[src/rtl/mult_arb_pkg.sv]
// Shared types and widths for mult_arbiter.
// Optional feature macro: MULT_ARB_RR_EN (round-robin arbitration).
package mult_arb_pkg;

   localparam int OP_W   = 4;
   localparam int PROD_W = 8;

   typedef enum logic [1:0] {
      IDLE = 2'd0,
      CALC = 2'd1,
      RESP = 2'd2
   } state_t;

endpackage

[src/rtl/four_bit_multiplier.sv]
// Unsigned 4x4 -> 8 bit combinational multiplier shared by mult_arbiter.
module four_bit_multiplier (
   input  logic [3:0] a,
   input  logic [3:0] b,
   output logic [7:0] product
);

   assign product = {4'b0000, a} * {4'b0000, b};

endmodule

[src/rtl/mult_arbiter.sv]
// Arbitrates NREQ requesters onto one four_bit_multiplier and returns product + id.
// Define MULT_ARB_RR_EN for round-robin; otherwise the lowest index wins.
module mult_arbiter
   import mult_arb_pkg::*;
#(
   parameter int NREQ = 4,
   parameter int IDW  = $clog2(NREQ)
) (
   input  logic                 clk,
   input  logic                 rst,
   input  logic [NREQ-1:0]      req_valid,
   input  logic [OP_W*NREQ-1:0] req_a,
   input  logic [OP_W*NREQ-1:0] req_b,
   output logic [NREQ-1:0]      req_ready,
   output logic                 rsp_valid,
   input  logic                 rsp_ready,
   output logic [PROD_W-1:0]    rsp_product,
   output logic [IDW-1:0]       rsp_id,
   output logic                 busy
);

   state_t              state_q, state_d;
   logic [OP_W-1:0]     op_a_q, op_a_d;
   logic [OP_W-1:0]     op_b_q, op_b_d;
   logic [IDW-1:0]      id_q, id_d;
   logic [PROD_W-1:0]   prod_q, prod_d;
   logic [PROD_W-1:0]   mult_out;
   logic [IDW:0]        pick;
   logic                found;
   logic [IDW-1:0]      gnt;

   // Returns {found, index}: first set bit of v searching upward from p, wrapping.
   function automatic logic [IDW:0] arb_pick(input logic [NREQ-1:0] v, input logic [IDW-1:0] p);
      logic           hit;
      logic [IDW-1:0] g;
      int             idx;
      hit = 1'b0;
      g   = '0;
      for (int k = 0; k < NREQ; k++) begin
         idx = (int'(p) + k) % NREQ;
         if (!hit && v[idx]) begin
            hit = 1'b1;
            g   = IDW'(idx);
         end
      end
      return {hit, g};
   endfunction

`ifdef MULT_ARB_RR_EN
   logic [IDW-1:0] ptr_q, ptr_d;

   assign pick  = arb_pick(req_valid, ptr_q);
   assign ptr_d = (found && state_q == IDLE)
                ? ((gnt == IDW'(NREQ - 1)) ? '0 : gnt + 1'b1)
                : ptr_q;

   always_ff @(posedge clk or posedge rst) begin
      if (rst) ptr_q <= '0;
      else     ptr_q <= ptr_d;
   end
`else
   assign pick = arb_pick(req_valid, '0);
`endif

   assign {found, gnt} = pick;

   four_bit_multiplier u_mult (
      .a       (op_a_q),
      .b       (op_b_q),
      .product (mult_out)
   );

   always_comb begin
      state_d   = state_q;
      op_a_d    = op_a_q;
      op_b_d    = op_b_q;
      id_d      = id_q;
      prod_d    = prod_q;
      req_ready = '0;
      case (state_q)
         IDLE: begin
            if (found) begin
               req_ready[gnt] = 1'b1;
               op_a_d         = req_a[gnt*OP_W +: OP_W];
               op_b_d         = req_b[gnt*OP_W +: OP_W];
               id_d           = gnt;
               state_d        = CALC;
            end
         end
         CALC: begin
            prod_d  = mult_out;
            state_d = RESP;
         end
         RESP: begin
            if (rsp_ready) state_d = IDLE;
         end
         default: state_d = IDLE;
      endcase
   end

   always_ff @(posedge clk or posedge rst) begin
      if (rst) begin
         state_q <= IDLE;
         op_a_q  <= '0;
         op_b_q  <= '0;
         id_q    <= '0;
         prod_q  <= '0;
      end else begin
         state_q <= state_d;
         op_a_q  <= op_a_d;
         op_b_q  <= op_b_d;
         id_q    <= id_d;
         prod_q  <= prod_d;
      end
   end

   assign rsp_valid   = (state_q == RESP);
   assign busy        = (state_q != IDLE);
   assign rsp_product = prod_q;
   assign rsp_id      = id_q;

endmodule

[config.mk]
export PLATFORM = asap7
export DESIGN_NAME = mult_arbiter
export DESIGN_NICKNAME = d
export VERILOG_FILES = /design/src/rtl/mult_arb_pkg.sv /design/src/rtl/four_bit_multiplier.sv /design/src/rtl/mult_arbiter.sv
export SDC_FILE = /design/constraint.sdc
export NUM_CORES = 1
export LEC_CHECK = 0
export ABC_CLOCK_PERIOD_IN_PS = 392
export BUFFER_PORTS_ARGS = -buffer_cell BUFx2_ASAP7_75t_R
export CORE_AREA = 1 1 6.8 9.8
export CORNER = BC
export CTS_CLUSTER_DIAMETER = 5
export CTS_CLUSTER_SIZE = 20
export DETAILED_ROUTE_END_ITERATION = 8
export DIE_AREA = 0 0 7.8 10.8
export PLACE_DENSITY = 0.78
export RECOVER_POWER = 50
export SYNTH_ARGS = -nofsm -noshare
export SYNTH_HDL_FRONTEND = slang
export SYNTH_SLANG_ARGS = --single-unit
[constraint.sdc]
# times in ps, capacitances in fF
create_clock -name clk -period 392 [get_ports clk]
set_clock_uncertainty 5 [all_clocks]
set_input_delay 39.2 -clock clk [delete_from_list [all_inputs] [get_ports clk]]
set_output_delay 39.2 -clock clk [all_outputs]
set_load 2 [all_outputs]
==> impl_results.md, run 1 <==
* Fill cells at 289
* # nets final at 311
* Post-synth ARST share at 100%
* Die ar. at 84.2 um2
* CP endpoint kind: flip-flop
* Least-Margin Pin Slew at 122 ps
* Total gr overflow at 0
* Dominant synthesized flop cell: DFFASRHQNx1
* Post-CTS Setup Repair Bufs at 0
* Worst path max stage delay at 69 ps
* Post-synthesis sequential area ratio at 29.3%
* Vias at 1,895
* Largest net degree at the start of global routing at 21
* # diodes at 0
* M2 WL at 147 um
* Row count at 32
* HPWL after DPL at 415 um
* Max clock buf depth at 2
* Share of layout cells above drive strength 1 at 47.8%
* Setup TNS at 0 ps
* H-tree levels at 1
* Min-delay worst type: primary input to flip-flop
* Final Max Tran Viols at 0
* Highest clock rate at 2.91 GHz
* Worst relative slew slack at 62.0%
* Final count of hold timing violations at 0
* Synthesized flop and latch total at 20
* Commonest non-fill, non-tap cells in the layout: BUFx2 (58), INVx1 (21), DFFASRHQNx1 (20), TIEHIx1 (20)
* Vias in the first global route at 1,931
* Remaining DRCs at 0
* YS warnings at 1
* Hold EP: state_q[1]
* Tmin final at 344 ps
* Syn Inst Count at 197
* Status: complete, no violations
* Starting DRC count in detailed routing at 59
* CTS Sinks at 20
* Kind of cell adding the most delay to the critical path: adder cells
* Max_cap viols at 0
* Reg2reg setup slack at 48 ps
* Port-buffer cells at 54
* Initial core utilization at 52.3%
* Critical Path RT at 409 ps
* Drt pass-1 iters at 4
* Reg-to-reg endpoint: rsp_product[6]
* GR Util All Layers at 7.49%
* Synthesized area at 25.9 um2
* Reg clk slew, reported paths at 27 ps
* Worst-case reg-to-reg path depth at 10
* Start point of the critical path: op_a_q[0]
* CTS Buf Count at 3
* Cts repair resizes at 0
* Drt via density at 5.71
* Core area at 49.5 um2
* Slowest CP cell: DFFASRHQNx1
* Critical path type: flip-flop to flip-flop
* DRT antenna net count at 0
* Ratio of final minimum period to clock period at 87.8%
* Critical Path, Cell by Cell: OR2x2 > XNOR2x2 > FAx1 > INVx1 > FAx1 > AO221x2 > OA211x2 > OA21x2 > XNOR2x1 > AOI21x1
* CTS tree: built
* Hold_sp: rsp_ready
* Die width at 7.80 um
* Reg2reg start: op_a_q[0]
* Hold_buf cts at 0
* First-pass GRT wire length at 810 um
* Final Setup Violations at 0
* Area Overhead vs Synth at 24.8%
* M3 WL at 260 um
* RSZ-0062 raised after global routing: no
* Average wire per standard cell at 1.44 um
* Routed WL at 478 um
* Hold path cells at 3
* Root Driver: BUFx2
* CP most frequent cell: FAx1
* Number of distinct library cells after synthesis at 38
* Placer Congestion at 0.530
* Crit-path max FO at 10
* Bufs and invs on worst path at 1
* Num ports at 55
* M4 WL at 44 um
* Design area at 32.3 um2
* Vert. Die Dim at 10.8 um
* Worst skew pair latency at 35 ps
* Placed cell area at 31.9 um2
* Most common cell after layout, fill and taps aside: BUFx2
* Startpoint types: flip-flop
* Crit path arrival time at 361 ps
* Mean Syn Cell Area at 0.131 um2
-- kinds of logic after synthesis --
group,synth area share (%)
AO/OA/AOI/OAI,30.7
AND/OR/NAND/NOR,20.2
buffers and inverters,8.12
flip-flops,29.3
XOR/XNOR,7.55
adder cells (fa/ha/maj),3.89
other,0.169
-- Yosys cell counts, types with 4 or more instances --
cell | number | share of area, %
NOR2x1 | 17 | 5.7
XNOR2x2 | 8 | 5.0
OR3x1 | 6 | 2.0
OAI22x1 | 5 | 2.8
BUFx2 | 5 | 1.4
INVx1 | 21 | 3.6
OAI21x1 | 5 | 2.3
OR2x2 | 5 | 1.7
AOI21x1 | 4 | 1.8
NAND2x1 | 5 | 1.7
AND2x2 | 15 | 5.1
AOI22x1 | 6 | 3.4
OA21x2 | 14 | 5.5
DFFASRHQNx1 | 20 | 29
AO21x1 | 17 | 5.7
OA22x2 | 8 | 4.5
-- worst register-to-register path, stage by stage (launching register included) --
cell	delay, ps
DFFASRHQNx1	69
OR2x2	27
XNOR2x2	27
FAx1	63
INVx1	18
FAx1	24
AO221x2	30
OA211x2	25
OA21x2	19
XNOR2x1	15
AOI21x1	9
-- stage by stage --
step                instances  utilization [%]  setup WS (ps)  hold slack (ps)
finish                    332             65.3           48.0             12.1
global route              332             65.3           37.7             10.6
CTS                       332             65.3           47.2             11.2
detailed placement        328             64.5           49.8             33.2
global placement          328             64.5           56.4             32.9
floorplan                 216                -           34.2             31.9
-- registers in the layout, summed over array words and instances (netlist names) --
register     cells
state_q          2
rsp_product      8
rsp_id           2
op_b_q           4
op_a_q           4
-- worst max-delay path by stage --
stage                endpoint  slack, ps  depth (start not counted)
4_1_cts        rsp_product[6]         47                         10
2_1_floorplan  rsp_product[6]         34                         12
5_1_grt        rsp_product[6]         38                         10
3_5_place_dp   rsp_product[6]         50                         11
3_3_place_gp   rsp_product[6]         56                         11
6_report       rsp_product[6]         48                         10
-- final cells by class --
cell class | instances | area [um2] | area share (%)
inverters | 22 | 0.977 | 3.03
repair buffers | 60 | 4.45 | 13.8
well taps | 64 | 1.87 | 5.78
flip-flops and latches | 20 | 7.58 | 23.5
clock buffers | 4 | 0.394 | 1.22
multi-input cells | 142 | 16.1 | 50.0
tie cells | 20 | 0.875 | 2.71
-- layer usage --
metal	share of wire, %	global-route usage [%]	vias up
M1	-	-	791
M2	31	12.2	1001
M3	54	17.1	82
M4	9.2	3.28	21
M5	5.4	3.72	0
M6	0	0	0
M7	0	0	-
Power of run 1 is not shown: default switching activity piles up to over one toggle a cycle in this logic, so the estimate is an artifact.
==> run 2: changes to the inputs <==
--- a/config.mk
+++ b/config.mk
@@ -5,6 +5,7 @@
 export SDC_FILE = /design/constraint.sdc
 export NUM_CORES = 1
 export LEC_CHECK = 0
+export ABC_AREA = 1
 export ABC_CLOCK_PERIOD_IN_PS = 392
 export BUFFER_PORTS_ARGS = -buffer_cell BUFx2_ASAP7_75t_R
 export CORE_AREA = 1 1 6.8 9.8
==> impl_results.md, run 2 <==
* Status: complete, no violations (unchanged)
* Mean Syn Cell Area at 0.127 um2 (was 0.131 um2)
* Reg-to-reg endpoint: rsp_product[5] (was rsp_product[6])
* YS warnings at 1 (unchanged)
* CP endpoint kind: flip-flop (unchanged)
* Hold_buf cts at 0 (unchanged)
* Startpoint types: flip-flop (unchanged)
* Post-synth ARST share at 100% (unchanged)
* Worst-case reg-to-reg path depth at 11 (was 10)
* Row count at 32 (unchanged)
* Worst skew pair latency at 36 ps (was 35 ps)
* CTS Sinks at 20 (unchanged)
* GR Util All Layers at 7.14% (was 7.49%)
* Share of layout cells above drive strength 1 at 33.2% (was 47.8%)
* Max clock buf depth at 2 (unchanged)
* Tmin final at 303 ps (was 344 ps)
* DRT antenna net count at 0 (unchanged)
* Die width at 7.80 um (unchanged)
* Critical path type: flip-flop to flip-flop (unchanged)
* Most common cell after layout, fill and taps aside: BUFx2 (unchanged)
* Synth top area cells: DFFASRHQNx1 (30%), NOR2x1 (8.9%), NAND2x1 (8.5%) (was DFFASRHQNx1 (29%), AO21x1 (5.7%), NOR2x1 (5.7%))
* First-pass GRT wire length at 764 um (was 810 um)
* Hold path cells at 3 (unchanged)
* Count leader, synth: INVx1 (unchanged)
* Reg clk slew, reported paths at 28 ps (was 27 ps)
* Hold_sp: req_b[3] (was rsp_ready)
* Core area at 49.5 um2 (unchanged)
* # diodes at 0 (unchanged)
* Worst path max stage delay at 65 ps (was 69 ps)
* Remaining DRCs at 0 (unchanged)
* Area leader, netlist: DFFASRHQNx1 (unchanged)
* Post-synthesis sequential area ratio at 29.6% (was 29.3%)
* Cell Count, Final, Fillers Out at 335 (was 332)
* Ratio of final minimum period to clock period at 77.2% (was 87.8%)
* H-tree levels at 1 (unchanged)
* Core Util, Final at 64.0% (was 65.3%)
* CTS tree: built (unchanged)
* Initial core utilization at 51.8% (was 52.3%)
* Placed cells at 331 (was 328)
* Num ports at 55 (unchanged)
* Syn Inst Count at 201 (was 197)
* # nets final at 314 (was 311)
* Crit path arrival time at 321 ps (was 361 ps)
* CP most frequent cell: NOR2x1 (was FAx1)
* Reg2reg setup slack at 89 ps (was 48 ps)
* Slowest CP cell: DFFASRHQNx1 (unchanged)
* Largest net degree at the start of global routing at 21 (unchanged)
* Area Overhead vs Synth at 23.7% (was 24.8%)
* Min-delay worst type: primary input to flip-flop (unchanged)
* Placer Congestion at 0.511 (was 0.530)
* Crit-path max FO at 6 (was 10)
* Average wire per standard cell at 1.35 um (was 1.44 um)
* Post-CTS Setup Repair Bufs at 0 (unchanged)
* Highest clock rate at 3.30 GHz (was 2.91 GHz)
* Starting DRC count in detailed routing at 10 (was 59)
* Total gr overflow at 0 (unchanged)
* Synthesized flop and latch total at 20 (unchanged)
* Cts repair resizes at 0 (unchanged)
* HPWL after DPL at 408 um (was 415 um)
* Vias in the first global route at 1,915 (was 1,931)
* Max_cap viols at 0 (unchanged)
* Reg2reg start: op_a_q[0] (unchanged)
* Hold EP: op_b_q[3] (was state_q[1])
* Vert. Die Dim at 10.8 um (unchanged)
* Least-Margin Pin Slew at 123 ps (was 122 ps)
* Number of flip-flops under the largest register name at 8 (unchanged)
* CTS Buf Count at 3 (unchanged)
* Critical Path, Cell by Cell: NOR2x1 > XOR2x2 > XOR2x2 > FAx1 > INVx1 > AND3x1 > MAJx2 > NOR2x1 > NOR2x1 > OAI21x1 > NAND2x2 (was OR2x2 > XNOR2x2 > FAx1 > INVx1 > FAx1 > AO221x2 > OA211x2 > OA21x2 > XNOR2x1 > AOI21x1)
* Setup TNS at 0 ps (unchanged)
* Vias at 1,816 (was 1,895)
* Commonest non-fill, non-tap cells in the layout: BUFx2 (57), INVx1 (29), NOR2x1 (26), NAND2x1 (25) (was BUFx2 (58), INVx1 (21), DFFASRHQNx1 (20), TIEHIx1 (20))
* Critical Path RT at 410 ps (was 409 ps)
* Drt via density at 5.42 (was 5.71)
* Leading cell types by count after synthesis: INVx1 (29), NOR2x1 (26), NAND2x1 (25), DFFASRHQNx1 (20), AOI21x1 (13) (was INVx1 (21), DFFASRHQNx1 (20), AO21x1 (17), NOR2x1 (17), AND2x2 (15))
* Port-buffer cells at 54 (unchanged)
* Final Setup Violations at 0 (unchanged)
* Final count of hold timing violations at 0 (unchanged)
* Root Driver: BUFx2 (unchanged)
* Final Max Tran Viols at 0 (unchanged)
* Die ar. at 84.2 um2 (unchanged)
* Worst relative slew slack at 61.5% (was 62.0%)
* Synthesized area at 25.6 um2 (was 25.9 um2)
* Synth top area share at 29.6% (was 29.3%)
* Number of distinct library cells after synthesis at 32 (was 38)
* Routed WL at 453 um (was 478 um)
* RSZ-0062 raised after global routing: no (unchanged)
* Drt pass-1 iters at 4 (unchanged)
* Dominant synthesized flop cell: DFFASRHQNx1 (unchanged)
## run 2: worst max-delay path: cells and delay by family (launching register included)
family	cells	cell delay, ps
AO/OA/AOI/OAI	1	10
buffers and inverters	1	21
XOR/XNOR	2	51
adder cells (fa/ha/maj)	2	59
flip-flops	1	65
AND/OR/NAND/NOR	5	77
## run 2: cell families after synthesis
logic type	after synthesis	share of synthesized area (%)
and+or+nand+nor	72	26.8
xor gates and xnor gates	10	6.44
other	1	0.171
DFF	20	29.6
AOI/OAI and AO/OA	52	24.0
buffers and inverters	41	9.51
adders and majority gates	5	3.42
## run 2: layer usage
layer  vias up  global-route usage, %  wire length [um]
M7           -                      0                 0
M6           0                      0                 0
M5           0                   3.06                27
M4          26                   3.28                41
M3          80                   17.4               257
M2         947                   10.6               126
M1         763                      -                 -
## run 2: final cells by class
| class | instances | area (um2) |
|---|---|---|
| clock buffers | 3 | 0.219 |
| clock inverters | 1 | 0.0729 |
| fillers | 294 | 17.8 |
| inverters | 34 | 1.57 |
| multi-input cells | 139 | 15.5 |
| flip-flops and latches | 20 | 7.58 |
| well taps | 64 | 1.87 |
| tie cells | 20 | 0.875 |
| repair buffers | 54 | 3.94 |
## run 2: worst max-delay path by stage
stage / from / to / slack [ps] / cells after the start
floorplan: op_b_q[3] / rsp_product[5] / 117 / 12
global route: op_b_q[2] / rsp_product[5] / 82 / 9
global placement: op_b_q[2] / rsp_product[5] / 100 / 11
detailed placement: op_a_q[0] / rsp_product[5] / 94 / 11
finish: op_a_q[0] / rsp_product[5] / 89 / 11
CTS: op_a_q[0] / rsp_product[5] / 89 / 11
## run 2: through the flow
stage | hold WS [ps] | area [um2] | worst slack, ps
2_1_floorplan | 32.8 | 26.4 | 117
4_1_cts | 9.14 | 31.7 | 88.5
5_1_grt | 9.37 | 31.7 | 82.0
3_5_place_dp | 34.9 | 31.4 | 94.0
6_report | 9.30 | 31.7 | 89.4
3_3_place_gp | 34.7 | 31.4 | 100
Power of run 2 is left out for the same reason.
==> run 3: changes to the inputs <==
--- a/config.mk
+++ b/config.mk
@@ -6,7 +6,7 @@
 export NUM_CORES = 1
 export LEC_CHECK = 0
 export ABC_AREA = 1
-export ABC_CLOCK_PERIOD_IN_PS = 392
+export ABC_CLOCK_PERIOD_IN_PS = 310
 export BUFFER_PORTS_ARGS = -buffer_cell BUFx2_ASAP7_75t_R
 export CORE_AREA = 1 1 6.8 9.8
 export CORNER = BC
==> constraint.sdc (replaced) <==
# times in ps, capacitances in fF
create_clock -name clk -period 310 [get_ports clk]
set_clock_uncertainty 5 [all_clocks]
set_input_delay 31 -clock clk [delete_from_list [all_inputs] [get_ports clk]]
set_output_delay 31 -clock clk [all_outputs]
set_load 2 [all_outputs]
==> impl_results.md, run 3 (synthesis gave the netlist of run 2 again) <==
* Status: complete, no violations (unchanged)
* Core area at 49.5 um2 (unchanged)
* Worst-case reg-to-reg path depth at 11 (unchanged)
* Root Driver: BUFx2 (unchanged)
* Row count at 32 (unchanged)
* Placed cells at 337 (was 331)
* Num ports at 55 (unchanged)
* Setup TNS at 0 ps (unchanged)
* Total gr overflow at 0 (unchanged)
* FF/Latch Area at 7.58 um2 (unchanged)
* Reg clk slew, reported paths at 27 ps (was 28 ps)
* Area Overhead vs Synth at 25.7% (was 23.7%)
* Cts repair resizes at 0 (unchanged)
* RSZ-0062 raised after global routing: no (unchanged)
* Crit path arrival time at 292 ps (was 321 ps)
* Reg2reg start: op_a_q[0] (unchanged)
* Most common cell after layout, fill and taps aside: BUFx2 (unchanged)
* Remaining DRCs at 0 (unchanged)
* GR Util All Layers at 7.38% (was 7.14%)
* Number of flip-flops under the largest register name at 8 (unchanged)
* Min-delay worst type: primary input to flip-flop (unchanged)
* Routed WL at 456 um (was 453 um)
* Hold path cells at 3 (unchanged)
* Tmin final at 274 ps (was 303 ps)
* Port-buffer cells at 54 (unchanged)
* Vert. Die Dim at 10.8 um (unchanged)
* Cell Count, Final, Fillers Out at 341 (was 335)
* Highest clock rate at 3.65 GHz (was 3.30 GHz)
* Least-Margin Pin Slew at 123 ps (about the same)
* HPWL after DPL at 414 um (was 408 um)
* Final worst setup slack at 35.7 ps (was 89.4 ps)
* Drt pass-1 iters at 2 (was 4)
* DRT antenna net count at 0 (unchanged)
* Critical Path RT at 327 ps (was 410 ps)
* Max clock buf depth at 2 (unchanged)
* Max_cap viols at 0 (unchanged)
* Hold EP: op_b_q[1] (was op_b_q[3])
* Die ar. at 84.2 um2 (unchanged)
* Post-CTS Setup Repair Bufs at 0 (unchanged)
* Pre-CTS setup slack at 39.4 ps (was 94.0 ps)
* Starting DRC count in detailed routing at 8 (was 10)
* CTS Sinks at 20 (unchanged)
* Hold_buf cts at 0 (unchanged)
* Hold_sp: req_b[1] (was req_b[3])
* Average wire per standard cell at 1.34 um (was 1.35 um)
* Die width at 7.80 um (unchanged)
* Reg-to-reg endpoint: rsp_product[6] (was rsp_product[5])
* Vias in the first global route at 1,951 (was 1,915)
* Critical path type: flip-flop to flip-flop (unchanged)
* Final Setup Violations at 0 (unchanged)
* Worst relative slew slack at 61.6% (was 61.5%)
* Initial core utilization at 51.8% (unchanged)
* Share of layout cells above drive strength 1 at 34.7% (was 33.2%)
* Final count of hold timing violations at 0 (unchanged)
* Placer Congestion at 0.510 (was 0.511)
* Drt via density at 5.35 (was 5.42)
* Worst skew pair latency at 35 ps (was 36 ps)
* # diodes at 0 (unchanged)
* Final Hold Slack at 1.65 ps (was 9.30 ps)
* Area of the multi-input gates at 15.5 um2 (unchanged)
* Largest net degree at the start of global routing at 21 (unchanged)
* Commonest non-fill, non-tap cells in the layout: BUFx2 (57), INVx1 (29), NOR2x1 (26), NAND2x1 (25) (unchanged)
* Reg2reg setup slack at 36 ps (was 89 ps)
* Crit-path max FO at 3 (was 6)
* First-pass GRT wire length at 795 um (was 764 um)
* Startpoint types: flip-flop (unchanged)
* CP endpoint kind: flip-flop (unchanged)
* H-tree levels at 1 (unchanged)
* Vias at 1,823 (was 1,816)
* Fill cells at 303 (was 294)
* CTS Buf Count at 3 (unchanged)
* # nets final at 320 (was 314)
* CTS tree: built (unchanged)
* Final Max Tran Viols at 0 (unchanged)
* Ratio of final minimum period to clock period at 88.5% (was 77.2%)
## run 3: worst max path at each step
| stage | endpoint | cells past startpoint | startpoint |
|---|---|---|---|
| after floorplan | rsp_product[5] | 12 | op_b_q[3] |
| after global placement | rsp_product[5] | 11 | op_a_q[0] |
| after detailed placement | rsp_product[6] | 11 | op_a_q[0] |
| after CTS | rsp_product[6] | 11 | op_a_q[0] |
| after global routing | rsp_product[6] | 11 | op_b_q[3] |
| final | rsp_product[6] | 11 | op_a_q[0] |
## run 3: metrics by stage
step	area, um2	utilization (%)
after floorplan	26.4	-
after global placement	31.9	64.5
after detailed placement	31.9	64.5
after CTS	32.2	65.1
after global routing	32.2	65.1
final	32.2	65.1
## run 3: layout make-up
class,count,share of cell area [%]
clock inverter,1,0.226
multi-input combinational,139,48.3
timing repair buffer,60,13.9
clock buffer,3,0.679
sequential,20,23.6
tap,64,5.80
tie,20,2.72
inverter,34,4.89
## run 3: worst max-delay path: stages (launching register included)
cell and delay, ps:
DFFASRHQNx1 48, NOR2x1 17, XOR2x2 28, XOR2x2 20, FAx1 35, INVx1 20
FAx1 18, INVx1 16, OAI21x1 11, AOI21x1 10, XOR2x2 22, OAI21x1 9
## run 3: metal layers
metal	share of wire, %	vias to the layer above	routed length (um)	GRT usage [%]
M1	-	774	-	-
M2	27	940	125	11.1
M3	58	83	263	18.2
M4	9.2	26	42	3.33
M5	5.3	0	24	2.80
M6	0	0	0	0
M7	0	-	0	0
Power of run 3 is left out for the same reason.
